## src/rtl/fpu_pkg.sv

```systemverilog
// Shared FP32 number conventions for the FPU datapath blocks: field widths,
// exponent constants, integer saturation limits and the operand class enum.
`timescale 1ns/1ps
package fpu_pkg;

    localparam int EXP_W      = 8;
    localparam int MAN_W      = 23;
    localparam int SIG_W      = 24;
    localparam int INT_W      = 32;

    localparam int BIAS       = 127;
    localparam int SHIFT_BASE = 150;

    localparam logic [INT_W-1:0] INT_MAX = 32'h7FFF_FFFF;
    localparam logic [INT_W-1:0] INT_MIN = 32'h8000_0000;

    typedef enum logic [1:0] {
        CLS_ZERO,
        CLS_NORM,
        CLS_SAT,
        CLS_NAN
    } cls_e;

    // Sort an FP32 operand into the four float-to-int outcomes.
    // |x| < 0.5 and denormals flush to zero; e==158 is only representable
    // as the exact value -2^31, every other e>=158 saturates.
    function automatic cls_e classify(input logic s,
                                      input logic [EXP_W-1:0] e,
                                      input logic [MAN_W-1:0] m);
        cls_e c;
        if (e < EXP_W'(SHIFT_BASE - SIG_W))
            c = CLS_ZERO;
        else if (e == '1 && m != '0)
            c = CLS_NAN;
        else if (e > EXP_W'(BIAS + 31))
            c = CLS_SAT;
        else if (e == EXP_W'(BIAS + 31) && !(s && m == '0))
            c = CLS_SAT;
        else
            c = CLS_NORM;
        return c;
    endfunction

endpackage

```

## src/rtl/ftoi_pipe_if.sv

```systemverilog
// Valid/ready stream bundle for the float-to-int converter: FP32 operand in,
// integer result plus saturation flag out.
`timescale 1ns/1ps
interface ftoi_pipe_if;
    import fpu_pkg::*;

    logic             x_valid;
    logic             x_ready;
    logic [INT_W-1:0] x_data;
    logic             y_valid;
    logic             y_ready;
    logic [INT_W-1:0] y_data;
    logic             y_ovf;

    modport master (
        output x_valid, x_data, y_ready,
        input  x_ready, y_valid, y_data, y_ovf
    );

    modport slave (
        input  x_valid, x_data, y_ready,
        output x_ready, y_valid, y_data, y_ovf
    );

endinterface

```

## src/rtl/rshift_sticky.sv

```systemverilog
// Combinational 24-bit right shift by 0..31 that also reports the guard bit
// (first bit shifted out) and sticky bit (OR of all later shifted-out bits).
`timescale 1ns/1ps
module rshift_sticky (
    input  logic [23:0] din,
    input  logic [4:0]  sh,
    output logic [23:0] dout,
    output logic        g,
    output logic        s
);

    // 32 zero bits below the operand catch everything a shift of up to 31 drops
    logic [55:0] ext;

    assign ext  = {din, 32'd0} >> sh;
    assign dout = ext[55:32];
    assign g    = ext[31];
    assign s    = |ext[30:0];

endmodule

```

## src/rtl/ftoi_pipe.sv

```systemverilog
// Three-stage FP32 -> int32 converter with round-to-nearest-even and
// saturation, behind an elastic valid/ready pipeline (one result per cycle).
`timescale 1ns/1ps
module ftoi_pipe
    import fpu_pkg::*;
(
    input  logic       clk,
    input  logic       rstn,
    ftoi_pipe_if.slave bus
);

    localparam logic [4:0]       SH_LO  = 5'(SHIFT_BASE);
    localparam logic [EXP_W-1:0] E_BASE = EXP_W'(SHIFT_BASE);

    // Round-to-nearest-even on the truncated magnitude; never carries past
    // bit 23 of a right-shifted significand, so no re-saturation follows.
    function automatic logic [INT_W-1:0] round_rne(input logic [INT_W-1:0] mag,
                                                   input logic g,
                                                   input logic s);
        return mag + {{(INT_W-1){1'b0}}, g & (s | mag[0])};
    endfunction

    function automatic logic signed [INT_W-1:0] apply_sign(input logic sgn,
                                                           input logic [INT_W-1:0] mag);
        logic signed [INT_W-1:0] v;
        v = $signed(mag);
        return sgn ? -v : v;
    endfunction

    // Returns {ovf, data}: passes normal values, clamps out-of-range and NaN.
    function automatic logic [INT_W:0] saturate(input cls_e cls,
                                                input logic sgn,
                                                input logic signed [INT_W-1:0] val);
        logic [INT_W:0] r;
        case (cls)
            CLS_NORM: r = {1'b0, val};
            CLS_SAT:  r = {1'b1, (sgn ? INT_MIN : INT_MAX)};
            CLS_NAN:  r = {1'b1, INT_MAX};
            default:  r = '0;
        endcase
        return r;
    endfunction

    logic vld_p1, vld_p2, vld_p3;
    logic adv_p1, adv_p2, adv_p3;

    // Each stage moves when it is empty or the stage after it moves.
    assign adv_p3      = !vld_p3 || bus.y_ready;
    assign adv_p2      = !vld_p2 || adv_p3;
    assign adv_p1      = !vld_p1 || adv_p2;
    assign bus.x_ready = adv_p1;

    // ---- S1: classify and decode shift direction/amount ----
    logic             s_in;
    logic [EXP_W-1:0] e_in;
    logic [MAN_W-1:0] m_in;
    cls_e             cls_in;
    logic             lsh_in;
    logic [4:0]       amt_in;

    assign s_in   = bus.x_data[INT_W-1];
    assign e_in   = bus.x_data[MAN_W +: EXP_W];
    assign m_in   = bus.x_data[MAN_W-1:0];
    assign cls_in = classify(s_in, e_in, m_in);
    assign lsh_in = (e_in >= E_BASE);
    // Both distances are below 32, so modulo-32 arithmetic on e[4:0] is exact
    assign amt_in = lsh_in ? (e_in[4:0] - SH_LO) : (SH_LO - e_in[4:0]);

    cls_e             cls_p1;
    logic             sgn_p1;
    logic [SIG_W-1:0] sig_p1;
    logic             lsh_p1;
    logic [4:0]       amt_p1;

    // Stage 1 register: captures operand decode only on an input handshake.
    always_ff @(posedge clk or negedge rstn) begin
        if (!rstn) begin
            vld_p1 <= 1'b0;
            cls_p1 <= CLS_ZERO;
            sgn_p1 <= 1'b0;
            sig_p1 <= '0;
            lsh_p1 <= 1'b0;
            amt_p1 <= '0;
        end else if (adv_p1) begin
            vld_p1 <= bus.x_valid;
            if (bus.x_valid) begin
                cls_p1 <= cls_in;
                sgn_p1 <= s_in;
                sig_p1 <= {1'b1, m_in};
                lsh_p1 <= lsh_in;
                amt_p1 <= amt_in;
            end
        end
    end

    // ---- S2: align significand to the integer point ----
    logic [SIG_W-1:0] rsh_val;
    logic             rsh_g;
    logic             rsh_s;
    logic [INT_W-1:0] lsh_val;
    logic [INT_W-1:0] mag_in2;

    rshift_sticky u_rsh (
        .din  (sig_p1),
        .sh   (amt_p1),
        .dout (rsh_val),
        .g    (rsh_g),
        .s    (rsh_s)
    );

    assign lsh_val = {{(INT_W-SIG_W){1'b0}}, sig_p1} << amt_p1;
    assign mag_in2 = lsh_p1 ? lsh_val : {{(INT_W-SIG_W){1'b0}}, rsh_val};

    cls_e             cls_p2;
    logic             sgn_p2;
    logic [INT_W-1:0] mag_p2;
    logic             g_p2;
    logic             s_p2;

    // Stage 2 register: shifted magnitude with guard/sticky (zero for left shifts).
    always_ff @(posedge clk or negedge rstn) begin
        if (!rstn) begin
            vld_p2 <= 1'b0;
            cls_p2 <= CLS_ZERO;
            sgn_p2 <= 1'b0;
            mag_p2 <= '0;
            g_p2   <= 1'b0;
            s_p2   <= 1'b0;
        end else if (adv_p2) begin
            vld_p2 <= vld_p1;
            if (vld_p1) begin
                cls_p2 <= cls_p1;
                sgn_p2 <= sgn_p1;
                mag_p2 <= mag_in2;
                g_p2   <= lsh_p1 ? 1'b0 : rsh_g;
                s_p2   <= lsh_p1 ? 1'b0 : rsh_s;
            end
        end
    end

    // ---- S3: round, negate, saturate ----
    logic [INT_W-1:0] mag_rnd;
    logic [INT_W:0]   fin;

    assign mag_rnd = round_rne(mag_p2, g_p2, s_p2);
    assign fin     = saturate(cls_p2, sgn_p2, apply_sign(sgn_p2, mag_rnd));

    logic signed [INT_W-1:0] y_data_p3;
    logic                    y_ovf_p3;

    // Stage 3 register: output holds while stalled, loads only with a valid item.
    always_ff @(posedge clk or negedge rstn) begin
        if (!rstn) begin
            vld_p3    <= 1'b0;
            y_data_p3 <= '0;
            y_ovf_p3  <= 1'b0;
        end else if (adv_p3) begin
            vld_p3 <= vld_p2;
            if (vld_p2) begin
                y_data_p3 <= $signed(fin[INT_W-1:0]);
                y_ovf_p3  <= fin[INT_W];
            end
        end
    end

    assign bus.y_valid = vld_p3;
    assign bus.y_data  = y_data_p3;
    assign bus.y_ovf   = y_ovf_p3;

endmodule

```

## src/flat_wrapper.sv

```systemverilog
// flat-port wrapper written by rule: the top's interface ports become plain ports
module ftoi_pipe_flat import fpu_pkg::*;
  (clk, rstn, bus_x_valid, bus_x_data, bus_y_ready, bus_x_ready, bus_y_valid, bus_y_data, bus_y_ovf);
  ftoi_pipe_if bus_i ();
  input  logic clk;
  input  logic rstn;
  input wire logic [$bits(bus_i.x_valid)-1:0] bus_x_valid;
  input wire logic [$bits(bus_i.x_data)-1:0] bus_x_data;
  input wire logic [$bits(bus_i.y_ready)-1:0] bus_y_ready;
  output wire logic [$bits(bus_i.x_ready)-1:0] bus_x_ready;
  output wire logic [$bits(bus_i.y_valid)-1:0] bus_y_valid;
  output wire logic [$bits(bus_i.y_data)-1:0] bus_y_data;
  output wire logic [$bits(bus_i.y_ovf)-1:0] bus_y_ovf;
  assign bus_i.x_valid = bus_x_valid;
  assign bus_i.x_data = bus_x_data;
  assign bus_i.y_ready = bus_y_ready;
  assign bus_x_ready = bus_i.x_ready;
  assign bus_y_valid = bus_i.y_valid;
  assign bus_y_data = bus_i.y_data;
  assign bus_y_ovf = bus_i.y_ovf;
  ftoi_pipe u_core (.clk(clk), .rstn(rstn), .bus(bus_i));
endmodule
```

## config.mk

```make
export PLATFORM = asap7
export DESIGN_NAME = ftoi_pipe_flat
export DESIGN_NICKNAME = d
export VERILOG_FILES = /design/src/rtl/fpu_pkg.sv /design/src/rtl/ftoi_pipe_if.sv /design/src/rtl/rshift_sticky.sv /design/src/rtl/ftoi_pipe.sv /design/src/flat_wrapper.sv
export SDC_FILE = /design/constraint.sdc
export NUM_CORES = 1
export LEC_CHECK = 0
export ABC_AREA = 1
export ABC_CLOCK_PERIOD_IN_PS = 600
export BUFFER_PORTS_ARGS = -buffer_cell BUFx2_ASAP7_75t_R
export CORE_ASPECT_RATIO = 0.8
export CORE_MARGIN = 1
export CORE_UTILIZATION = 50
export CORNER = BC
export CTS_CLUSTER_DIAMETER = 10
export DETAILED_ROUTE_END_ITERATION = 6
export PLACE_DENSITY_LB_ADDON = 0.05
export SETUP_SLACK_MARGIN = 10.0
export SYNTH_ARGS = -nofsm -noshare
export SYNTH_HDL_FRONTEND = slang
export SYNTH_SLANG_ARGS = --single-unit
export TNS_END_PERCENT = 20
```

## constraint.sdc

```tcl
# times in ps, capacitances in fF
create_clock -name clk -period 600 [get_ports clk]
set_input_delay 60 -clock clk [delete_from_list [all_inputs] [get_ports clk]]
set_output_delay 60 -clock clk [all_outputs]
set_load 2 [all_outputs]
```

## asap7_excerpts/config.mk

```make
# From asap7/config.mk (excerpt)
# A value set with ?= is a default, which the design's own settings replace.
export DONT_USE_CELLS          = *x1p*_ASAP7* *xp*_ASAP7*
export DONT_USE_CELLS          += SDF* ICG*
export IO_PLACER_H             ?= M4
export IO_PLACER_V             ?= M5
export PLACE_DENSITY ?= 0.60
export MIN_ROUTING_LAYER       ?= M2
export MIN_CLK_ROUTING_LAYER   ?= M4
export MAX_ROUTING_LAYER       ?= M7
```

## asap7_excerpts/tech.lef

```lef
# From asap7/lef/asap7_tech_1x_201209.lef (excerpt)
LAYER M1
  TYPE ROUTING ;
  DIRECTION VERTICAL ;
  PITCH 0.036 ;
  WIDTH 0.018 ;
END M1
LAYER M2
  TYPE ROUTING ;
  DIRECTION HORIZONTAL ;
  WIDTH 0.018 ;
  PITCH 0.045 0.036 ;
END M2
LAYER M3
  TYPE ROUTING ;
  DIRECTION VERTICAL ;
  PITCH 0.036 ;
  WIDTH 0.018 ;
END M3
LAYER M4
  TYPE ROUTING ;
  DIRECTION HORIZONTAL ;
  PITCH 0.048 ;
  WIDTH 0.024 ;
END M4
LAYER M5
  TYPE ROUTING ;
  DIRECTION VERTICAL ;
  PITCH 0.048 ;
  WIDTH 0.024 ;
END M5
LAYER M6
  TYPE ROUTING ;
  DIRECTION HORIZONTAL ;
  PITCH 0.064 ;
  WIDTH 0.032 ;
END M6
LAYER M7
  TYPE ROUTING ;
  DIRECTION VERTICAL ;
  PITCH 0.064 ;
  WIDTH 0.032 ;
  TYPE ROUTING ;
  DIRECTION VERTICAL ;
END M7
# From asap7/lef/asap7sc7p5t_28_R_1x_220121a.lef (excerpt)
SITE asap7sc7p5t
  CLASS CORE ;
  SIZE 0.054 BY 0.270 ;
END asap7sc7p5t
```

## asap7_excerpts/setRC.tcl

```tcl
# From asap7/setRC.tcl (excerpt)
# kohm/um and fF/um, for estimates until the routed wires are extracted.
set_layer_rc -layer M2 -resistance 4.62311E-02 -capacitance 1.84542E-01
set_layer_rc -layer M3 -resistance 3.63251E-02 -capacitance 1.53955E-01
set_layer_rc -layer M4 -resistance 2.03083E-02 -capacitance 1.89434E-01
set_layer_rc -layer M5 -resistance 1.93005E-02 -capacitance 1.71593E-01
set_layer_rc -layer M6 -resistance 1.18619E-02 -capacitance 1.76146E-01
set_layer_rc -layer M7 -resistance 1.25311E-02 -capacitance 1.47030E-01
set_wire_rc -signal -resistance 3.23151E-02 -capacitance 1.73323E-01
set_wire_rc -clock -resistance 5.13971E-02 -capacitance 1.44549E-01
```

## asap7_excerpts/cells.lib

```liberty
/* Parts of the Liberty data used for synthesis and timing (excerpt, values as in the source). It
   holds, for a selection of cell families, the type with the most instances after synthesis. It
   also covers part of the worst setup path after layout. Some of that path's arcs have their delay
   table, in full. The other tables are samples, cut to their first index points. All files have the
   units and conditions of the first. Other cells, attributes and tables are omitted. */
/* asap7/lib/NLDM/asap7sc7p5t_AO_RVT_FF_nldm_211120.lib.gz */
library (asap7sc7p5t_AO_RVT_FF_nldm_211120) {
  delay_model : table_lookup;
  capacitive_load_unit (1,ff);
  leakage_power_unit : "1pW";
  time_unit : "1ps";
  voltage_unit : "1V";
  nom_temperature : 0;
  nom_voltage : 0.77;
  operating_conditions (PVT_0P77V_0C) {
    process : 1;
    temperature : 0;
    voltage : 0.77;
  }
  power_lut_template (power_template_7x7_x1) {
    variable_1 : input_transition_time;
    variable_2 : total_output_net_capacitance;
  }
  cell (AO21x1_ASAP7_75t_R) {
    area : 0.08748;
    leakage_power () {
      value : 82.0151;
    }
    pin (Y) {
      direction : output;
      function : "(A1 * A2) + (B)";
      max_capacitance : 46.08;
      internal_power () {
        related_pin : "B";
        when : "(!A1 * !A2)";
        rise_power (power_template_7x7_x1) {
          index_1 ("5, 10");
          index_2 ("0.72, 1.44, 2.88");
          values ( \
            "0.124563, 0.130423, 0.135505", \
            "0.118582, 0.123404, 0.128664" \
          );
        }
      }
    }
    pin (A1) {
      direction : input;
      capacitance : 0.620008;
      rise_capacitance : 0.620008;
      fall_capacitance : 0.611597;
    }
    pin (A2) {
      direction : input;
      capacitance : 0.634173;
      rise_capacitance : 0.634173;
      fall_capacitance : 0.634001;
    }
    pin (B) {
      direction : input;
      capacitance : 0.634463;
      rise_capacitance : 0.626818;
      fall_capacitance : 0.634463;
    }
  }
}
/* asap7/lib/NLDM/asap7sc7p5t_INVBUF_RVT_FF_nldm_220122.lib.gz */
library (asap7sc7p5t_INVBUF_RVT_FF_nldm_211120) {
  lu_table_template (delay_template_7x7_x1) {
    variable_1 : input_net_transition;
    variable_2 : total_output_net_capacitance;
  }
  cell (INVx1_ASAP7_75t_R) {
    area : 0.04374;
    pin (Y) {
      direction : output;
      function : "!A";
      max_capacitance : 46.08;
      timing () {
        related_pin : "A";
        timing_sense : negative_unate;
        timing_type : combinational;
        cell_fall (delay_template_7x7_x1) {
          index_1 ("5, 10, 20, 40, 80, 160, 320");
          index_2 ("0.72, 1.44, 2.88, 5.76, 11.52, 23.04, 46.08");
          values ( \
            "4.69356, 6.37879, 9.72935, 16.3992, 29.7051, 56.2699, 109.458", \
            "5.91043, 7.93671, 11.3697, 17.9746, 31.2557, 57.8164, 110.967", \
            "7.4414, 10.1602, 14.3589, 21.2492, 34.4354, 61.0358, 114.182", \
            "9.35102, 13.0167, 18.6943, 27.2499, 40.9069, 67.4718, 120.526", \
            "11.6061, 16.525, 24.021, 35.6269, 53.035, 80.1167, 133.667", \
            "14.0438, 20.6049, 30.6629, 45.8437, 69.4384, 104.651, 159.314", \
            "15.9662, 24.7547, 38.2493, 58.9832, 90.5531, 137.12, 207.424" \
          );
        }
      }
    }
    pin (A) {
      direction : input;
      capacitance : 0.683716;
      rise_capacitance : 0.683678;
      fall_capacitance : 0.683716;
    }
  }
}
/* asap7/lib/NLDM/asap7sc7p5t_SIMPLE_RVT_FF_nldm_211120.lib.gz */
library (asap7sc7p5t_SIMPLE_RVT_FF_nldm_250407) {
  lu_table_template (delay_template_7x7) {
    variable_1 : input_net_transition;
    variable_2 : total_output_net_capacitance;
  }
  cell (NAND2x1_ASAP7_75t_R) {
    area : 0.08748;
    cell_leakage_power : 73.0228;
    leakage_power () {
      value : 73.0228;
    }
    pin (Y) {
      direction : output;
      function : "(!A) + (!B)";
      max_capacitance : 46.08;
    }
    pin (A) {
      direction : input;
      capacitance : 1.07898;
      rise_capacitance : 1.07898;
      fall_capacitance : 1.04531;
    }
    pin (B) {
      direction : input;
      capacitance : 1.08055;
      rise_capacitance : 1.07894;
      fall_capacitance : 1.08055;
    }
  }
  cell (NOR2x1_ASAP7_75t_R) {
    area : 0.08748;
    cell_leakage_power : 45.8729;
    leakage_power () {
      value : 45.8729;
    }
    pin (Y) {
      direction : output;
      function : "(!A * !B)";
      max_capacitance : 46.08;
      timing () {
        related_pin : "B";
        timing_sense : negative_unate;
        timing_type : combinational;
        cell_fall (delay_template_7x7) {
          index_1 ("5, 10, 20, 40, 80, 160, 320");
          index_2 ("0.72, 1.44, 2.88, 5.76, 11.52, 23.04, 46.08");
          values ( \
            "5.76459, 7.58798, 11.061, 17.8188, 31.1867, 57.8425, 111.108", \
            "7.09374, 9.07232, 12.5792, 19.3799, 32.7821, 59.4597, 112.744", \
            "8.81029, 11.4265, 15.6103, 22.5113, 35.9617, 62.696, 115.993", \
            "11.1162, 14.5169, 20.0074, 28.5541, 42.3803, 69.1332, 122.453", \
            "14.1667, 18.6409, 25.8586, 37.1815, 54.4579, 82.1005, 135.469", \
            "18.2503, 24.149, 33.5791, 48.4299, 71.3225, 106.142, 161.47", \
            "23.5388, 31.4111, 43.8414, 63.4648, 93.5587, 139.744, 209.659" \
          );
        }
      }
    }
    pin (A) {
      direction : input;
      capacitance : 1.08944;
      rise_capacitance : 1.05275;
      fall_capacitance : 1.08944;
    }
    pin (B) {
      direction : input;
      capacitance : 1.10419;
      rise_capacitance : 1.10419;
      fall_capacitance : 1.10223;
    }
  }
}
/* asap7/lib/NLDM/asap7sc7p5t_SEQ_RVT_FF_nldm_220123.lib */
library (asap7sc7p5t_SEQ_RVT_FF_nldm_220123) {
  lu_table_template (delay_template_7x7) {
    variable_1 : input_net_transition;
    variable_2 : total_output_net_capacitance;
  }
  cell (DFFASRHQNx1_ASAP7_75t_R) {
    area : 0.37908;
    pin (QN) {
      direction : output;
      function : "IQN";
      max_capacitance : 46.08;
      timing () {
        related_pin : "CLK";
        timing_sense : non_unate;
        timing_type : rising_edge;
        cell_fall (delay_template_7x7) {
          index_1 ("5, 10, 20, 40, 80, 160, 320");
          index_2 ("0.72, 1.44, 2.88, 5.76, 11.52, 23.04, 46.08");
          values ( \
            "36.5224, 40.4407, 46.7566, 56.3899, 71.9257, 99.6584, 153.253", \
            "38.0546, 41.9779, 48.2945, 57.9249, 73.4601, 101.169, 154.744", \
            "40.8568, 44.7739, 51.0991, 60.73, 76.2625, 103.966, 157.508", \
            "45.0069, 48.9207, 55.2367, 64.8754, 80.4174, 108.155, 161.747", \
            "50.5199, 54.4289, 60.7485, 70.3828, 85.9414, 113.695, 167.257", \
            "57.7569, 61.6462, 67.9493, 77.5765, 93.1119, 120.851, 174.49", \
            "66.8251, 70.6945, 76.9778, 86.5942, 102.135, 129.85, 183.41" \
          );
        }
      }
    }
    pin (CLK) {
      direction : input;
      capacitance : 0.503152;
      rise_capacitance : 0.503152;
      fall_capacitance : 0.502958;
    }
    pin (D) {
      direction : input;
      capacitance : 0.623429;
      rise_capacitance : 0.623429;
      fall_capacitance : 0.620511;
    }
    pin (RESETN) {
      direction : input;
      capacitance : 0.802909;
      rise_capacitance : 0.802909;
      fall_capacitance : 0.800303;
    }
    pin (SETN) {
      direction : input;
      capacitance : 1.16446;
      rise_capacitance : 1.16211;
      fall_capacitance : 1.16446;
    }
    ff (IQN,IQNN) {
      clear : "!SETN";
      clocked_on : "CLK";
      next_state : "!D";
      preset : "!RESETN";
    }
  }
}
```

* Cells and area after synthesis, for the excerpt's cell types *
instances and area
  cell type                      count  area of all instances (um2)
  AO21x1                         190    16.621
  NOR2x1                         179    15.659
  NAND2x1                        167    14.609
  INVx1                          153    6.692
  DFFASRHQNx1                    106    40.182
  types not in the excerpt (34)  547    59.530
  all cells                      1342   153.294

* Worst setup path after layout, arc by arc *
Loads are pin plus wire capacitance. Wire resistance can move a delay away from a plain table lookup.

launch
  path type = flip-flop to flip-flop
  clock arrival at the launching flip-flop = 54.0 ps

arcs
  cell type    arc      edge in and out  wire delay to the input (ps)  input slew (ps)  output load (fF)  cell delay (ps)
  DFFASRHQNx1  CLK->QN  rise->fall       0.0                           31.6             3.26              54.6
  NOR2x1       A->Y     fall->rise       0.3                           29.4             2.47              16.4
  NOR2x1       B->Y     rise->fall       0.2                           20.8             0.77              9.1
  BUFx3        A->Y     fall->fall       0.1                           13.1             27.16             33.7
  INVx1        A->Y     fall->rise       7.0                           56.0             19.07             68.3
  AO21x1       B->Y     rise->rise       0.8                           126.8            1.49              25.2
  INVx1        A->Y     rise->fall       0.1                           13.3             29.46             68.0
  BUFx3        A->Y     fall->fall       4.4                           161.8            14.59             49.0
  AOI22x1      A1->Y    fall->rise       1.7                           32.7             0.69              15.7

end of the path
  data arrival time = 408.8 ps
  required time = 638.3 ps
  slack = 229.5 ps

==> impl_metrics.yaml <==
timing:
  fmax_mhz: 2700
  finalSetupTns_ps: 0
  final_hold_viol_count: 0
  slew_violations: 0
  fin_crit_ps: 370
  setup_violations: 0
  fin_crit_sh: 0.617
  rsz0062_at_grt: "no"
  worst_pin_slew_ps: 227
  slew_headroom: 0.291
  clock_skew_ps: 6.67
global_route:
  grt_use_total: 0.115
  overflow: 0
  grt_max_degree: 107
  grt_pass1_wl_mm: 5.49
  grt_pass1_vias: 10203
drt:
  wl_mm: 3.57
  post-route-drc-count: 0
  num_vias: 11770
  vias_per_cell: 7.41
  dr_wl_m3_mm: 1.45
  wl_m4_um: 471
  antenna_left: 0
  drtPass1Iterations: 4
  wl_m2_mm: 1.60
  drtIter0Drc: 362
  routedWlPerCell_um: 2.25
floorplanning:
  die-area_sq_um: 381
  io_pins: 71
  core_sq_um: 301
  start_util: 0.510
  rows: 57
  die_w_um: 21.6
  die_h_um: 17.7
yosys:
  synth_cells: 1342
  synthXorXnorAreaFrac: 0.0137
  yosysUniqueCellTypes: 39
  postSynthAreaPerCell_sq_um: 0.114
  synth-adder-area-share: 0
  synth_most_common_cell: "AO21x1"
  synth_area_sq_um: 153
  yosysSeqAreaShare: 0.262
  synthArstFlopShare: 1.00
  ys_top_cells_by_area: "DFFASRHQNx1, AO21x1, NOR2x1, NAND2x1, AOI21x1"
  netlist.top_cell.by_area: "DFFASRHQNx1"
  yosys_warnings: 1
  synth_comb_area_leader: "simple AND/OR/NAND/NOR gates"
  synth_compound_area_frac: 0.311
  synthSimpleGateAreaFrac: 0.330
  yosysTopAreaCellShare: 0.262
  synth-seq-cells: 106
  ys_top_cells_by_count: "AO21x1, NOR2x1, NAND2x1"
  synthFlopType: "DFFASRHQNx1"
layout:
  area_delta_synth_final_pct: 7.42
  multi_input_area_sq_um: 100
  nFillCells: 1791
  layout.nets: 1505
  fin_util: 0.547
  drive_gt1_frac: 0.183
  diodes: 0
  seq_area_sq_um: 40.2
placement:
  dpl.hpwl_mm: 2.83
  port_buffers: 70
  place.gp.congestion: 0.608
cts:
  cts-resized-gates: 0
  cts_max_level: 3
  cts_setup_buffers: 0
  root_buffer: "BUFx4"
  cts.sinks: 106
  cts_tree: "built"
  cts-root-to-sink-buffers: 2
  cts_made_buffers: 9
  clkLatencyLatePin_ps: 55
  path_clk_slew_ps: 32
  ctsHoldBuffers: 0
worst_hold_path:
  holdPathEnd: "u_core.bus.y_valid$_DFFE_PN0P_"
  worstHoldPathType: "in2reg"
  hp-start: "bus_y_ready"
  hold_path_depth: 2
critical_path:
  worstPathRequired_ps: 638
  worstReg2RegEnd: "u_core.bus.y_data[0]$_DFFE_PN0P_"
  reg2reg_from: "u_core.bus.y_valid$_DFFE_PN0P_"
  crit_arrival_ps: 409
  critPathLaunch: "u_core.bus.y_valid$_DFFE_PN0P_"
  path_class: "reg2reg"
  ff2ff_setup_slack_ps: 230
  start_kind: "register"
  cp_max_fo: 23
  endpoint_kind: "register"
  worst-r2r-cell-count: 8
pwr:
  peakVddDrop_mv: 2.63
  total_power_w: 0.00150
  powerDensity_nw_per_um2: 9080
  leakagePower_nw: 84.6
status:
  status: "complete, no violations"
job:
  maxCapViolations: 0
## layer usage
layer  global-route usage  part of all wire
M5                 0.0145             0.013
M6                      0                 0
M2                  0.336              0.45
M3                  0.186              0.41
M7                      0                 0
M4                 0.0340              0.13
## layout make-up
class | count | share of cell area
Clock buffer | 9 | 0.00558
Tie cell | 106 | 0.0282
Inverter | 164 | 0.0452
Multi-Input combinational cell | 1000 | 0.609
Tap cell | 114 | 0.0202
Sequential cell | 106 | 0.244
Timing Repair Buffer | 82 | 0.0377
Clock inverter | 7 | 0.00983
## critical path, stage by stage, from the launching register on
cell and delay, ps:
DFFASRHQNx1 55, NOR2x1 16, NOR2x1 9, BUFx3 34, INVx1 68, AO21x1 25
INVx1 68, BUFx3 49, AOI22x1 16
## stage by stage
stage	std cells	hold WS, ps	cell area [sq um]	setup slack, ps
after floorplan	1447	38.3	158	315
after global placement	1572	39.6	162	216
after detailed placement	1572	39.6	162	215
after CTS	1588	6.82	165	232
after global routing	1588	4.40	165	213
final	1588	8.42	165	230
## report_power, final
part / switching, W / leakage (nW) / total, W / internal, W
Clock: 0.000114 / 1.46 / 0.000164 / 0.0000502
Combinational: 0.000568 / 71.0 / 0.000929 / 0.000361
Sequential: 0.0000837 / 12.2 / 0.000403 / 0.000319
## cell usage in the layout (no fill, tap or decap), drive strengths merged
cell type / count
AND2: 82
AND3: 45
AND4: 2
AND5: 2
AO21: 190
AO22: 8
AO221: 10
AO32: 6
AOI21: 87
AOI211: 1
AOI22: 34
BUF: 91
CKINVDC: 4
DFFASRHQN: 106
INV: 167
NAND2: 184
NAND3: 12
NOR2: 190
NOR3: 2
OA21: 19
OA211: 2
OA22: 1
OAI21: 81
OAI22: 5
OR2: 15
OR3: 1
OR4: 8
TIEHI: 106
XNOR2: 4
XOR2: 9
## logic make-up after synthesis
logic type | count (synthesis)
AND/OR/NAND/NOR | 543
other | 1
XOR/XNOR | 13
AO/OA/AOI/OAI | 444
flip-flops | 106
buffers and inverters | 235
## flip-flops by register name, summed over array words and instances, names as in the netlist
name                flops
u_core.cls_p1           2
u_core.lsh_p1           1
u_core.s_p2             1
u_core.sgn_p1           1
u_core.bus.y_valid      1
u_core.g_p2             1
u_core.vld_p2           1
u_core.cls_p2           2
u_core.bus.y_data      32
u_core.sig_p1          24
u_core.sgn_p2           1
u_core.mag_p2          32
u_core.vld_p1           1
u_core.amt_p1           5
u_core.bus.y_ovf        1
## worst max-delay path by stage
stage          slack (ps)  cells after the start                           endpoint
4_1_cts               232                      8   u_core.bus.y_data[0]$_DFFE_PN0P_
6_report              230                      8   u_core.bus.y_data[0]$_DFFE_PN0P_
5_1_grt               213                      8   u_core.bus.y_data[0]$_DFFE_PN0P_
3_5_place_dp          215                      9   u_core.bus.y_data[0]$_DFFE_PN0P_
2_1_floorplan         315                     14  u_core.bus.y_data[27]$_DFFE_PN0P_
3_3_place_gp          216                      9   u_core.bus.y_data[0]$_DFFE_PN0P_
(Power assumes the default switching activity.)
